--- config.mk ---
export PLATFORM = asap7
export DESIGN_NAME = led_code_scheduler
export DESIGN_NICKNAME = d
export VERILOG_FILES = /design/src/rtl/led_sched_pkg.sv /design/src/rtl/led_code_scheduler_tick.sv /design/src/rtl/led_code_scheduler.sv
export SDC_FILE = /design/constraint.sdc
export NUM_CORES = 1
export LEC_CHECK = 0
export BUFFER_PORTS_ARGS = -buffer_cell BUFx3_ASAP7_75t_R
export CORE_MARGIN = 1
export CORE_UTILIZATION = 35
export CORNER = BC
export CTS_BUF_LIST = BUFx8_ASAP7_75t_R BUFx16f_ASAP7_75t_R
export CTS_CLUSTER_DIAMETER = 20
export DETAILED_ROUTE_END_ITERATION = 12
export PLACE_DENSITY = 0.5
export SLEW_MARGIN = 25
export SYNTH_ARGS = -nofsm -noshare
export SYNTH_HDL_FRONTEND = slang
export SYNTH_HIERARCHICAL = 1
export SYNTH_MINIMUM_KEEP_SIZE = 0
export SYNTH_SLANG_ARGS = --single-unit
--- constraint.sdc ---
# times in ps, capacitances in fF
create_clock -name clk -period 390 [get_ports clk]
set_input_delay 78 -clock clk [delete_from_list [all_inputs] [get_ports clk]]
set_output_delay 78 -clock clk [all_outputs]
set_load 5 [all_outputs]
--- src/rtl/led_sched_pkg.sv ---
// led_sched_pkg
// Shared types and helpers for the LED blink-code scheduler.
//   - state_t   : frame player states (IDLE, SOLID, ON, OFF, GAP)
//   - CODE_W    : width of one requester's pulse-count code
//   - prio_enc  : lowest-set-index priority encoder with a valid flag,
//                 sized for up to MAX_REQ requesters (callers zero-extend)
package led_sched_pkg;

    localparam int CODE_W  = 4;
    localparam int MAX_REQ = 16;
    localparam int IDX_W   = 4;

    typedef enum logic [2:0] {
        ST_IDLE,
        ST_SOLID,
        ST_ON,
        ST_OFF,
        ST_GAP
    } state_t;

    typedef struct packed {
        logic             valid;
        logic [IDX_W-1:0] idx;
    } prio_t;

    // Index 0 wins: scan from the top so the lowest set bit is written last.
    function automatic prio_t prio_enc(input logic [MAX_REQ-1:0] vec);
        prio_t res;
        res.valid = 1'b0;
        res.idx   = '0;
        for (int i = MAX_REQ - 1; i >= 0; i--) begin
            if (vec[i]) begin
                res.valid = 1'b1;
                res.idx   = IDX_W'(i);
            end
        end
        return res;
    endfunction

endpackage

--- src/rtl/led_code_scheduler_tick.sv ---
// led_tick_gen
// Prescaler producing a one-cycle tick every TICK_DIV clk cycles.
// Ports:
//   clk       in  : system clock
//   rst       in  : synchronous active-high reset
//   i_restart in  : forces the count back to 0 on the next edge
//   o_tick    out : high on the cycle the count equals TICK_DIV-1
module led_tick_gen #(
    parameter int TICK_DIV = 8400000
) (
    input  logic clk,
    input  logic rst,
    input  logic i_restart,
    output logic o_tick
);

    localparam int CNT_W = (TICK_DIV > 1) ? $clog2(TICK_DIV) : 1;

    logic [CNT_W-1:0] r_tick_cnt;

    assign o_tick = (r_tick_cnt == CNT_W'(TICK_DIV - 1));

    always_ff @(posedge clk) begin
        if (rst || i_restart || o_tick) begin
            r_tick_cnt <= '0;
        end else begin
            r_tick_cnt <= r_tick_cnt + CNT_W'(1);
        end
    end

endmodule

--- src/rtl/led_code_scheduler.sv ---
// led_code_scheduler
// Arbitrates NUM_REQ status requesters (index 0 highest priority) and plays
// the winner's blink code on one LED: K pulses then a low gap, or, for
// code 0, a solid-high frame. A new owner is chosen only at frame boundaries.
// Optional build macro: LED_SCHED_PREEMPT_EN -- a strictly higher-priority
// request aborts the running frame and starts its own on the next cycle.
// Ports:
//   clk   in  : system clock
//   rst   in  : synchronous active-high reset
//   req   in  : level request per requester
//   code  in  : 4-bit pulse count per requester (0 = solid on)
//   led   out : registered LED drive
//   grant out : one-hot frame owner, held for the whole frame
//   busy  out : high while a frame is playing
module led_code_scheduler
    import led_sched_pkg::*;
#(
    parameter int NUM_REQ   = 4,
    parameter int TICK_DIV  = 8400000,
    parameter int ON_TICKS  = 2,
    parameter int OFF_TICKS = 2,
    parameter int GAP_TICKS = 8
) (
    input  logic                      clk,
    input  logic                      rst,
    input  logic [NUM_REQ-1:0]        req,
    input  logic [CODE_W*NUM_REQ-1:0] code,
    output logic                      led,
    output logic [NUM_REQ-1:0]        grant,
    output logic                      busy
);

    localparam int MAX_PH = (ON_TICKS > OFF_TICKS) ?
                            ((ON_TICKS > GAP_TICKS) ? ON_TICKS : GAP_TICKS) :
                            ((OFF_TICKS > GAP_TICKS) ? OFF_TICKS : GAP_TICKS);
    localparam int PH_W = $clog2(MAX_PH + 1);

    state_t              r_state, w_state_next;
    logic [PH_W-1:0]     r_ph_cnt, w_ph_next;
    logic [CODE_W-1:0]   r_pulses_left, w_pulses_next;
    logic [NUM_REQ-1:0]  r_grant, w_grant_next;
    logic                r_busy, w_busy_next;
    logic                r_led, w_led_next;

    logic                w_tick;
    logic                w_start;
    logic                w_frame_end;
    logic                w_phase_end;
    logic [PH_W-1:0]     w_phase_last;
    prio_t               w_arb;
    logic [CODE_W-1:0]   w_sel_code;
    logic [CODE_W-1:0]   w_code [NUM_REQ];

    for (genvar gi = 0; gi < NUM_REQ; gi++) begin : g_code_split
        assign w_code[gi] = code[gi*CODE_W +: CODE_W];
    end

    assign w_arb = prio_enc(MAX_REQ'(req));

    always_comb begin
        w_sel_code = '0;
        for (int i = 0; i < NUM_REQ; i++) begin
            if (w_arb.idx == IDX_W'(i)) begin
                w_sel_code = w_code[i];
            end
        end
    end

    // Holding the prescaler in restart while idle means every frame's first
    // tick lands exactly TICK_DIV cycles after the frame starts.
    led_tick_gen #(
        .TICK_DIV (TICK_DIV)
    ) u_tick_gen (
        .clk       (clk),
        .rst       (rst),
        .i_restart (w_start || (r_state == ST_IDLE)),
        .o_tick    (w_tick)
    );

    always_comb begin
        case (r_state)
            ST_ON:   w_phase_last = PH_W'(ON_TICKS - 1);
            ST_OFF:  w_phase_last = PH_W'(OFF_TICKS - 1);
            default: w_phase_last = PH_W'(GAP_TICKS - 1);
        endcase
    end

    assign w_phase_end = w_tick && (r_ph_cnt == w_phase_last);

    always_comb begin
        w_state_next  = r_state;
        w_ph_next     = r_ph_cnt;
        w_pulses_next = r_pulses_left;
        w_grant_next  = r_grant;
        w_busy_next   = r_busy;
        w_start       = 1'b0;
        w_frame_end   = 1'b0;

        if (r_state != ST_IDLE && w_tick) begin
            w_ph_next = r_ph_cnt + PH_W'(1);
        end

        case (r_state)
            ST_IDLE: begin
                w_start = w_arb.valid;
            end
            ST_SOLID, ST_GAP: begin
                w_frame_end = w_phase_end;
            end
            ST_ON: begin
                if (w_phase_end) begin
                    w_ph_next    = '0;
                    w_state_next = (r_pulses_left > CODE_W'(1)) ? ST_OFF : ST_GAP;
                end
            end
            ST_OFF: begin
                if (w_phase_end) begin
                    w_ph_next     = '0;
                    w_pulses_next = r_pulses_left - CODE_W'(1);
                    w_state_next  = ST_ON;
                end
            end
            default: begin
                w_state_next = ST_IDLE;
            end
        endcase

`ifdef LED_SCHED_PREEMPT_EN
        // Any request below the owner's bit outranks it.
        if (r_state != ST_IDLE && (req & (r_grant - NUM_REQ'(1))) != '0) begin
            w_start = 1'b1;
        end
`endif

        if (w_frame_end && w_arb.valid) begin
            w_start = 1'b1;
        end

        if (w_start) begin
            w_ph_next     = '0;
            w_pulses_next = w_sel_code;
            w_grant_next  = NUM_REQ'(1) << w_arb.idx;
            w_busy_next   = 1'b1;
            w_state_next  = (w_sel_code == '0) ? ST_SOLID : ST_ON;
        end else if (w_frame_end) begin
            w_ph_next     = '0;
            w_pulses_next = '0;
            w_grant_next  = '0;
            w_busy_next   = 1'b0;
            w_state_next  = ST_IDLE;
        end

        // LED follows the state being entered so it moves on the same edge.
        w_led_next = (w_state_next == ST_SOLID) || (w_state_next == ST_ON);
    end

    always_ff @(posedge clk) begin
        if (rst) begin
            r_state       <= ST_IDLE;
            r_ph_cnt      <= '0;
            r_pulses_left <= '0;
            r_grant       <= '0;
            r_busy        <= 1'b0;
            r_led         <= 1'b0;
        end else begin
            r_state       <= w_state_next;
            r_ph_cnt      <= w_ph_next;
            r_pulses_left <= w_pulses_next;
            r_grant       <= w_grant_next;
            r_busy        <= w_busy_next;
            r_led         <= w_led_next;
        end
    end

    assign led   = r_led;
    assign grant = r_grant;
    assign busy  = r_busy;

endmodule

After elaboration in Yosys (flattened, before gate mapping) --
Cells that the tools add are included.
Word-level totals: logic and storage cells 72, flip-flop bits (word level) 41, input bits 22
Operators by class: multiplexer cells 30, magnitude comparators 1, equal/unequal tests 11, shift-type cells 1, $add $sub $neg 3, reduce and logical (&&, ||, !) cells 19
Operators with widths (count):
- two-way mux 4 bit | 13
- adder 24 x 1 -> 24 bit, second input constant | 1
- == test 24 bit, second input constant | 1
- two-way mux 5 bit | 4
- two-way mux 3 bit | 6
- == test 3 x 2 -> 1 bit, second input constant | 3
- one-hot mux 3 bit (3 select lines) | 1
- nonzero test 3 bit | 3
- == test 4 x 2 -> 1 bit, second input constant | 2
- logical NOT 4 bit | 2
- == test 3 x 1 -> 1 bit, second input constant | 2
- OR reduction 3 bit | 2
- two-way mux 1 bit | 5
- adder 4 x 1 -> 4 bit, second input constant | 1
- == test 4 x 1 -> 1 bit, second input constant | 1
- == test 4 bit | 1
- greater-than comparator 4 x 1 -> 1 bit, second input constant | 1
- logical OR 1 bit | 4
- OR reduction 2 bit | 2
- << shifter 1 x 4 -> 4 bit, first input constant | 1
- subtractor 4 x 1 -> 4 bit, second input constant | 1
- == test 3 bit, second input constant | 1
- logical AND 1 bit | 3
- logical NOT 3 bit | 1
- 3 further kinds | 3

Depth between registers and ports, before layout --
Gate-level depths: netlist of run 1.
depth after elaboration 14, gate-level depth with buffers 12

Modules after synthesis --
The synthesis of run 1 kept the hierarchy.
By module, submodules not included:
- led_tick_gen | seq. area each 6.998 um2, area each 18.356 um2, times used 1, cells an instance 134
- led_code_scheduler | seq. area each 4.957 um2, area each 17.306 um2, times used 1, cells an instance 143

Least setup slack after synthesis of run 1 --
OpenSTA, ideal clock, no wires.
path kind register to register, from register u_tick_gen.r_tick_cnt[0], to register u_tick_gen.r_tick_cnt[19], data required time 379.9 ps, path slack 77.1 ps, arrival 302.8 ps, path buffers 3, stages on the path, launching flop included 13, period minus slack after synthesis 312.9 ps, cells stage by stage DFFHQNx1 OR5x1 BUFx6f OR5x1 NOR3x1 AND3x4 AND3x1 BUFx6f AO21x1 NOR2x1 OA31x2 BUFx6f OA211x2
On the way: longest elaborated chain between the ends 8, elaborated cells between the ends (all ways) 9, classes of those cells 1 x add/sub; 1 x eq/ne; 2 x mux; 5 x reduce/logical
RTL lines:
- from (decl) | line led_code_scheduler_tick.sv:19 | logic [CNT_W-1:0] r_tick_cnt;
- from (signal assigned) | line led_code_scheduler_tick.sv:27 | r_tick_cnt <= r_tick_cnt + CNT_W'(1);
- == test 24 bit * | line led_code_scheduler_tick.sv:21 | assign o_tick = (r_tick_cnt == CNT_W'(TICK_DIV - 1));
- net w_tick | line led_code_scheduler.sv:45 | logic w_tick;
- logical AND 1 bit | line led_code_scheduler.sv:88 | assign w_phase_end = w_tick && (r_ph_cnt == w_phase_last);
- two-way mux 1 bit | line led_code_scheduler.sv:103 | case (r_state)
- logical AND 1 bit | line led_code_scheduler.sv:135 | if (w_frame_end && w_arb.valid) begin
- two-way mux 1 bit | line led_code_scheduler.sv:135
- logical OR 1 bit | line led_code_scheduler.sv:76 | .i_restart (w_start || (r_state == ST_IDLE)),
- logical OR 1 bit | line led_code_scheduler_tick.sv:24 | if (rst || i_restart || o_tick) begin
- logical OR 1 bit * | line led_code_scheduler_tick.sv:24
The timed path passes the listed nets; every way through them passes the cells marked *. A chain may end at the register's enable or synchronous reset.

Final worst setup path of run 1 --
from register u_tick_gen.r_tick_cnt[0], to register u_tick_gen.r_tick_cnt[20]
Same word-level chain as after synthesis.

==> results.toml, run 1 <==
[synthesis]
synthCells = 277
synth_fp_nets = 299
yosysUniqueCellTypes = 39
synth.cell_area_um2 = 35.66
ys_ff_latch = 41
yosys_warnings = 33
async_flop_share = 0
yosysSeqAreaShare = 0.3352
avgSynthCellArea_um2 = 0.1287
synth-main-ff-cell = "DFFHQNx1"

[clock_network]
cts_buffers = 5
ctsLongestPathBuffers = 2
cts_max_level = 2
cts.sinks = 41
ctsResizeCount = 0
hold_buffers = 0
path_clk_slew_ps = 14
cts_setup_buffers = 0
cts_tree = "done"
insertion_delay_ps = 37
cts_root_buf = "BUFx8"

[layout]
final.fill_count = 511
drive_above_1_share = 0.3023
nNetsFinal = 322
antenna_cells = 0
area_delta_synth_final_pct = 13.57
final_cells = 375

[setup_path]
cp-start-kind = "register"
slowest_stage = "DFFHQNx1"
cp_cell_sequence = "OR5x1, OR5x1, NOR3x1, AND3x4, AND3x1, AO21x1, NOR2x1, OA31x2, OA211x2"
timing.critical_path.mode_cell = "OR5x1"
cp.required_ps = 427
path_buf_inv = 0
crit_family = "simple AND/OR/NAND/NOR gates"
slowest_delay_ps = 49
arrival_ps = 340
cp_max_fo = 22
endpoint_kind = "register"
path_class = "register to register"

[power]
p_leak_uw = 0.02385
irDropWorstVdd_v = 0.002290
power_uw = 414.9
power_density_mw_per_mm2 = 10240

[drt]
dr.pass1.iters = 3
dr_total_vias = 2503
ant_nets = 0
first_iter_violations = 44
wl_per_cell_um = 1.792
routed_wl_um = 672
routed_via_density = 6.675
drc = 0

[placement]
portBuffers = 27
hpwlAfterDp_um = 499.6
place_ws_ps = 81.91
gp_congestion = 0.5170
dp.cells = 367

[timing]
max-slew-margin-rel = 0.7062
worst_pin_slew_ps = 94.01
rsz0062_at_grt = "no"
skew_ps = 2.232
tns_ps = 0
period_needed_ps = 302.9
finalSetupViolCount = 0
drv_slew = 0
period_share = 0.7766
finalHoldViolations = 0
fin_ws_ps = 87.13
fmax_ghz = 3.302

[floorplanning]
floorplan.initialDensity = 0.3554
ios = 28
core_area_um2 = 100.3
die_y_um = 12.09
die_width_um = 12.09
row_count = 37
die-area_um2 = 146.3

[global_route]
grt_pass1_vias = 2386
grt_use_total = 0.05753
grt_max_degree = 23
grt-ovfl-total = 0
grt_pass1_wl_um = 1125

[run]
drv_cap = 0

[min_path]
hp-class = "register to register"

[run_status]
outcome = "completed"
==> final timing paths <==
check,startpoint,end,slack [ps],depth (start not counted)
setup / recovery,u_tick_gen/r_tick_cnt[0],u_tick_gen/r_tick_cnt[20],87,9
hold reg to reg,grant[3],grant[3],45,2
hold / removal,grant[3],grant[3],45,2
setup reg to reg,u_tick_gen/r_tick_cnt[0],u_tick_gen/r_tick_cnt[20],87,9
==> power by group <==
| part | internal, uW | switching (uW) |
|---|---|---|
| Sequential | 171 | 9.41 |
| Clock | 84.5 | 62.3 |
| Combinational | 43.3 | 44.2 |
==> state kept, by name (all words and copies together), names as in the netlist <==
name,flops
u_tick_gen/r_tick_cnt,24
grant,4
r_ph_cnt,4
r_pulses_left,4
r_state,3
busy,1
led,1
==> per-stage QoR <==
stage                     utilization  instance area, um2  hold WS (ps)
after floorplan                     -               35.66         43.75
after global placement         0.3900               39.13         43.81
after detailed placement       0.3900               39.13         44.72
after CTS                      0.4037               40.50         45.25
after global routing           0.4037               40.50         47.20
final                          0.4037               40.50         45.30
==> layer usage <==
metal | vias to the layer above | global-route usage | routed length, um
M1 | 1050 | - | -
M2 | 1362 | 0.1505 | 332
M3 | 82 | 0.09839 | 286
M4 | 9 | 0.02243 | 43
M5 | 0 | 0.01230 | 8
M6 | 0 | 0 | 0
M7 | - | 0 | 0
==> cell usage after synthesis, types with 9 or more instances <==
master,n,share of area
OR3x1,16,0.039
OR4x1,9,0.026
INVx1,27,0.033
AND2x2,12,0.029
OAI21x1,10,0.033
AND3x1,21,0.052
NAND2x1,16,0.039
NOR2x1,13,0.032
AO21x1,17,0.042
DFFHQNx1,41,0.34
OA211x2,9,0.029
==> cell type report <==
class | instances | area [um2] | area share
Inverter | 27 | 1.181 | 0.02916
Sequential cell | 41 | 11.96 | 0.2952
Tap cell | 74 | 2.158 | 0.05328
Multi-Input combinational cell | 196 | 21.30 | 0.5259
Clock inverter | 2 | 0.1750 | 0.004320
Timing Repair Buffer | 29 | 2.537 | 0.06264
Clock buffer | 6 | 1.196 | 0.02952
==> kinds of logic (layout without fill, tap and decap cells) <==
group | count (synthesis) | in the layout | share of synthesized area
buf+inv | 40 | 64 | 0.06746
flops | 41 | 41 | 0.3352
simple gates | 120 | 120 | 0.3271
xor+xnor | 9 | 9 | 0.04088
compound gates | 67 | 67 | 0.2294
==> worst min-delay path, delay by kind of cell (launching register included) <==
family | cells | cell delay (ps)
flip-flops | 1 | 35
AO/OA/AOI/OAI | 1 | 15
buffers and inverters | 1 | 8
==> layout by cell type, fill, tap and decap left out, types with 3 or more instances in the layout <==
cell,synthesis,routed
DFFHQNx1,41,41
BUFx3,4,29
INVx1,27,27
AND3x1,21,21
AO21x1,17,17
NAND2x1,16,16
OR3x1,16,16
NOR2x1,13,13
AND2x2,12,12
OAI21x1,10,10
OA211x2,9,9
OR4x1,9,9
OA21x2,8,8
OR5x1,8,8
XOR2x2,7,7
AND4x1,6,6
AO32x1,6,6
OR2x2,5,5
NOR3x1,5,5
BUFx8,0,5
AO22x1,3,3
AO31x2,3,3
Note: power is estimated with default switching activity, not from simulation.
==> run 2: changes to the inputs <==
Clock period 390 ps to 300 ps, I/O delays scaled along.
==> run 2 against run 1 <==
  * Global-route usage grew 0.11 points
  * Setup slack lost 78 ps
  * Clock power is essentially flat
  * Clock-buffer cell count shrank 1
  * Register-to-register slack lost 78 ps
  * Non-clock buffer count grew 12
  * Hold slack lost 5.4 ps
  * Die area is the same
  * Core utilization grew 0.68 points
  * Maximum frequency grew 4.1%
  * Critical path depth grew 1
  * Largest power group unchanged
==> results.toml, run 2 (same netlist as run 1, synthesis figures left out) <==
[placement]
place_area_um2 = 40.01
gp_congestion = 0.5418
portBuffers = 27
hpwlAfterDp_um = 517.5

[layout]
drive_above_1_share = 0.3269
nNetsFinal = 334
largest_register_ffs = 24
top_register = "u_tick_gen/r_tick_cnt"
multi_input_area_um2 = 21.30
final.fill_count = 499
regArea_um2 = 11.96
mostFrequentLayoutCells = "DFFHQNx1, BUFx3, INVx1, AND3x1, AO21x1"
finalInstanceArea_um2 = 41.19
area_delta_synth_final_pct = 15.49
antenna_cells = 0

[floorplanning]
die_width_um = 12.09
die_y_um = 12.09
floorplan.initialDensity = 0.3554
row_count = 37
die-area_um2 = 146.3
ios = 28
core_area_um2 = 100.3

[timing]
max-slew-margin-rel = 0.7103
holdWs_ps = 39.86
worst_pin_slew_ps = 92.71
finalSetupViolCount = 0
fmax_ghz = 3.437
finalHoldViolations = 0
drv_slew = 0
period_share = 0.9699
rsz0062_at_grt = "no"
period_needed_ps = 291.0
skew_ps = 2.252

[global_route]
grt_max_degree = 17
grt-ovfl-total = 0
grt_use_total = 0.05860
grt_pass1_vias = 2405
grt_pass1_wl_um = 1138

[clock_network]
cts_buffers = 5
hold_buffers = 0
insertion_delay_ps = 37
cts_root_buf = "BUFx8"
cts.sinks = 41
cts_max_level = 2
ctsLongestPathBuffers = 2
cts_tree = "done"
path_clk_slew_ps = 13

[setup_path]
cp_cell_sequence = "OR5x1, OR5x1, NOR3x1, AND3x4, AND3x1, AO21x1, NOR2x1, OA31x2, BUFx3, AND2x2"
timing.critical_path.mode_cell = "OR5x1"
slowest_delay_ps = 42
crit_path_start = "u_tick_gen/r_tick_cnt[3]"
cp.required_ps = 332
endpoint_kind = "register"
crit-reg2reg-launch = "u_tick_gen/r_tick_cnt[3]"
r2r_slack_ps = 9
arrival_ps = 323
cp_max_fo = 13
cp-start-kind = "register"
timing.rr.end = "u_tick_gen/r_tick_cnt[5]"
ff2ff_path_depth = 10
slowest_stage = "DFFHQNx1"
path_class = "register to register"

[drt]
dr_total_vias = 2627
routed_wl_um = 688
ant_nets = 0
dr.pass1.iters = 4
drc = 0
wl_per_cell_um = 1.782
first_iter_violations = 58
routed_via_density = 6.806

[min_path]
worstHoldStart = "req[1]"
hold_path_end = "grant[1]"
hp-class = "primary input to register"
worstHoldPathCells = 2

[power]
power_frac_clock = 0.297
p_leak_uw = 0.02495
p_switching_uw = 143.2
seqPwrFrac = 0.461
irDropWorstVdd_v = 0.002549
p_int_uw = 363.2
power_density_mw_per_mm2 = 12290
p_comb_frac = 0.242
switching_share = 0.2828

[run]
drv_cap = 0

[run_status]
outcome = "completed"
==> run 2: changes by cell type in the layout (fill, tap and decap cells not counted) <==
cell / change
BUFx3: +12
INVx5: -1
INVx2: +1
BUFx16f: -1
==> run 2: timing repair <==
item	4_1_cts	5_1_grt
resized for setup	0	0
setup buffers	0	2
setup endpoints to repair	0	2
==> run 2: routing by layer <==
metal / wire [um] / global-route usage / vias to the layer above / share of wire
M6: 0 / 0 / 0 / 0
M4: 59 / 0.02351 / 13 / 0.086
M2: 326 / 0.1542 / 1413 / 0.47
M1: - / - / 1073 / -
M3: 290 / 0.09797 / 128 / 0.42
M7: 0 / 0 / - / 0
M5: 11 / 0.01369 / 0 / 0.016
==> run 2: power by group through the flow <==
stage | clock network (uW) | logic [uW] | registers, uW
after floorplan | 0 | 96.9 | 240
after global placement | 0 | 121 | 240
after detailed placement | 0 | 121 | 240
after CTS | 154 | 121 | 234
after global routing | 159 | 128 | 234
final | 150 | 123 | 234
==> run 2: final cells by class <==
class / instances / area share
sequential: 41 / 0.2903
timing repair buffer: 41 / 0.08708
inverter: 27 / 0.02867
tap: 74 / 0.05239
clock inverter: 2 / 0.003186
multi-input combinational: 196 / 0.5172
clock buffer: 5 / 0.02124
==> run 2: worst max-delay path by stage <==
stage                                end  slack, ps
2_1_floorplan  u_tick_gen/r_tick_cnt[19]         -9
3_3_place_gp   u_tick_gen/r_tick_cnt[10]         13
3_5_place_dp   u_tick_gen/r_tick_cnt[21]          9
4_1_cts         u_tick_gen/r_tick_cnt[5]          7
5_1_grt         u_tick_gen/r_tick_cnt[5]          3
6_report        u_tick_gen/r_tick_cnt[5]          9
==> run 2: worst max-delay path: cells and delay by family (launching register included) <==
kind | cells | cell delay (ps)
and+or+nand+nor | 7 | 164
AOI/OAI and AO/OA | 2 | 52
DFF | 1 | 42
buffers and inverters | 1 | 24
==> run 2: stage by stage <==
step	total power [uW]	setup WS, ps	util	cells	TNS, ps
CTS	508.1	7.089	0.4087	384	0
global placement	360.9	12.71	0.3987	377	0
finish	506.4	9.025	0.4105	386	0
floorplan	336.6	-9.240	-	277	-36.96
detailed placement	360.7	8.675	0.3987	377	0
global route	521.2	2.668	0.4105	386	0
==> run 3: changes to the inputs <==
Settings changed: BUFFER_PORTS_ARGS -buffer_cell BUFx3_ASAP7_75t_R to -buffer_cell BUFx2_ASAP7_75t_R.
==> run 3 against run 2 <==
  * Via count decreased by 0.95%
  * Critical path depth unchanged
  * Register-to-register slack about the same
  * Cell count unchanged
  * Largest cell class unchanged
==> results.toml, run 3 (same netlist as run 1, synthesis figures left out) <==
[clock_network]
cts.sinks = 41
cts_buffers = 5
path_clk_slew_ps = 15
cts_max_level = 2
cts_root_buf = "BUFx8"
cts_setup_buffers = 0
ctsLongestPathBuffers = 2
insertion_delay_ps = 38
ctsResizeCount = 0
cts_tree = "done"
hold_buffers = 0

[global_route]
grt-ovfl-total = 0
grt_pass1_wl_um = 1145
grt_max_degree = 17
grt_pass1_vias = 2441
grt_use_total = 0.05948

[power]
irDropWorstVdd_v = 0.002996
p_leak_uw = 0.02479
power_uw = 550.5
power_density_mw_per_mm2 = 13380

[layout]
top_register = "u_tick_gen/r_tick_cnt"
largest_register_ffs = 24
final.fill_count = 510
drive_above_1_share = 0.3269
multi_input_area_um2 = 21.30
post-route-util = 0.4101
mostFrequentLayoutCells = "DFFHQNx1, INVx1, BUFx2, AND3x1, AO21x1"
final_common_cell = "DFFHQNx1"
antenna_cells = 0
area_delta_synth_final_pct = 15.37
regArea_um2 = 11.96
nNetsFinal = 333

[drt]
ant_nets = 0
first_iter_violations = 55
wl_per_cell_um = 1.829
routed_wl_um = 706
routed_via_density = 6.741
dr_total_vias = 2602
dr.pass1.iters = 4
drc = 0

[setup_path]
slowest_stage = "DFFHQNx1"
endpoint_kind = "register"
cp.required_ps = 336
slowest_delay_ps = 42
cp-start-kind = "register"
timing.critical_path.mode_cell = "OR5x1"
arrival_ps = 327
crit-reg2reg-launch = "u_tick_gen/r_tick_cnt[3]"
ff2ff_path_depth = 10
timing.rr.end = "u_tick_gen/r_tick_cnt[10]"
crit_path_start = "u_tick_gen/r_tick_cnt[3]"
r2r_slack_ps = 9
cp_cell_sequence = "OR5x1, OR5x1, NOR3x1, AND3x4, AND3x1, AO21x1, NOR2x1, OA31x2, BUFx3, AND2x2"
cp_max_fo = 16
path_class = "register to register"

[run]
drv_cap = 0

[min_path]
worstHoldPathCells = 2
hp-class = "primary input to register"
hold_path_end = "grant[1]"
worstHoldStart = "req[1]"

[floorplanning]
core_area_um2 = 100.3
row_count = 37
floorplan.initialDensity = 0.3554
die-area_um2 = 146.3
ios = 28
die_y_um = 12.09
die_width_um = 12.09

[timing]
finalHoldViolations = 0
rsz0062_at_grt = "no"
worst_pin_slew_ps = 96.12
drv_slew = 0
fmax_ghz = 3.437
finalSetupViolCount = 0
period_share = 0.9699
tns_ps = 0
skew_ps = 2.750
max-slew-margin-rel = 0.6996
period_needed_ps = 291.0

[placement]
portBuffers = 27
hpwlAfterDp_um = 522.8
gp_congestion = 0.5426

[run_status]
outcome = "completed"
run 3: final cells by class:
type | count | area share
multi-input combinational | 196 | 0.5177
clock inverter | 1 | 0.001772
sequential | 41 | 0.2906
clock buffer | 7 | 0.03331
tap | 74 | 0.05245
inverter | 27 | 0.02870
timing repair buffer | 40 | 0.07548
run 3: worst max path at each step:
| stage | endpoint | cells after the start |
|---|---|---|
| floorplan | u_tick_gen/r_tick_cnt[19] | 12 |
| global placement | u_tick_gen/r_tick_cnt[5] | 10 |
| detailed placement | u_tick_gen/r_tick_cnt[22] | 9 |
| CTS | u_tick_gen/r_tick_cnt[10] | 10 |
| global route | u_tick_gen/r_tick_cnt[10] | 10 |
| finish | u_tick_gen/r_tick_cnt[10] | 10 |
run 3: per-stage QoR:
step	hold slack (ps)	cell area, um2	std cells	setup slack [ps]
6_report	41.41	41.14	386	9.038
5_1_grt	41.75	41.14	386	0.3094
4_1_cts	42.49	41.14	386	6.586
3_5_place_dp	44.00	39.70	378	7.274
3_3_place_gp	43.92	39.70	378	12.32
2_1_floorplan	43.04	35.66	277	-9.240
run 3: critical path: cells and delay by family, from the launching register on:
kind,cells,cell delay (ps)
flops,1,42
compound gates,2,56
buf+inv,1,25
simple gates,7,164
run 3: metal layers:
layer | global-route usage | wire (um)
M2 | 0.1534 | 336
M3 | 0.1013 | 299
M4 | 0.02297 | 57
M5 | 0.01565 | 13
M6 | 0 | 0
M7 | 0 | 0
run 3: power by group:
group / total [uW] / internal (uW) / switching (uW)
sequential: 233 / 222 / 11.0
combinational: 117 / 57.0 / 59.9
clock: 200 / 122 / 78.2
total: 550 / 401 / 149
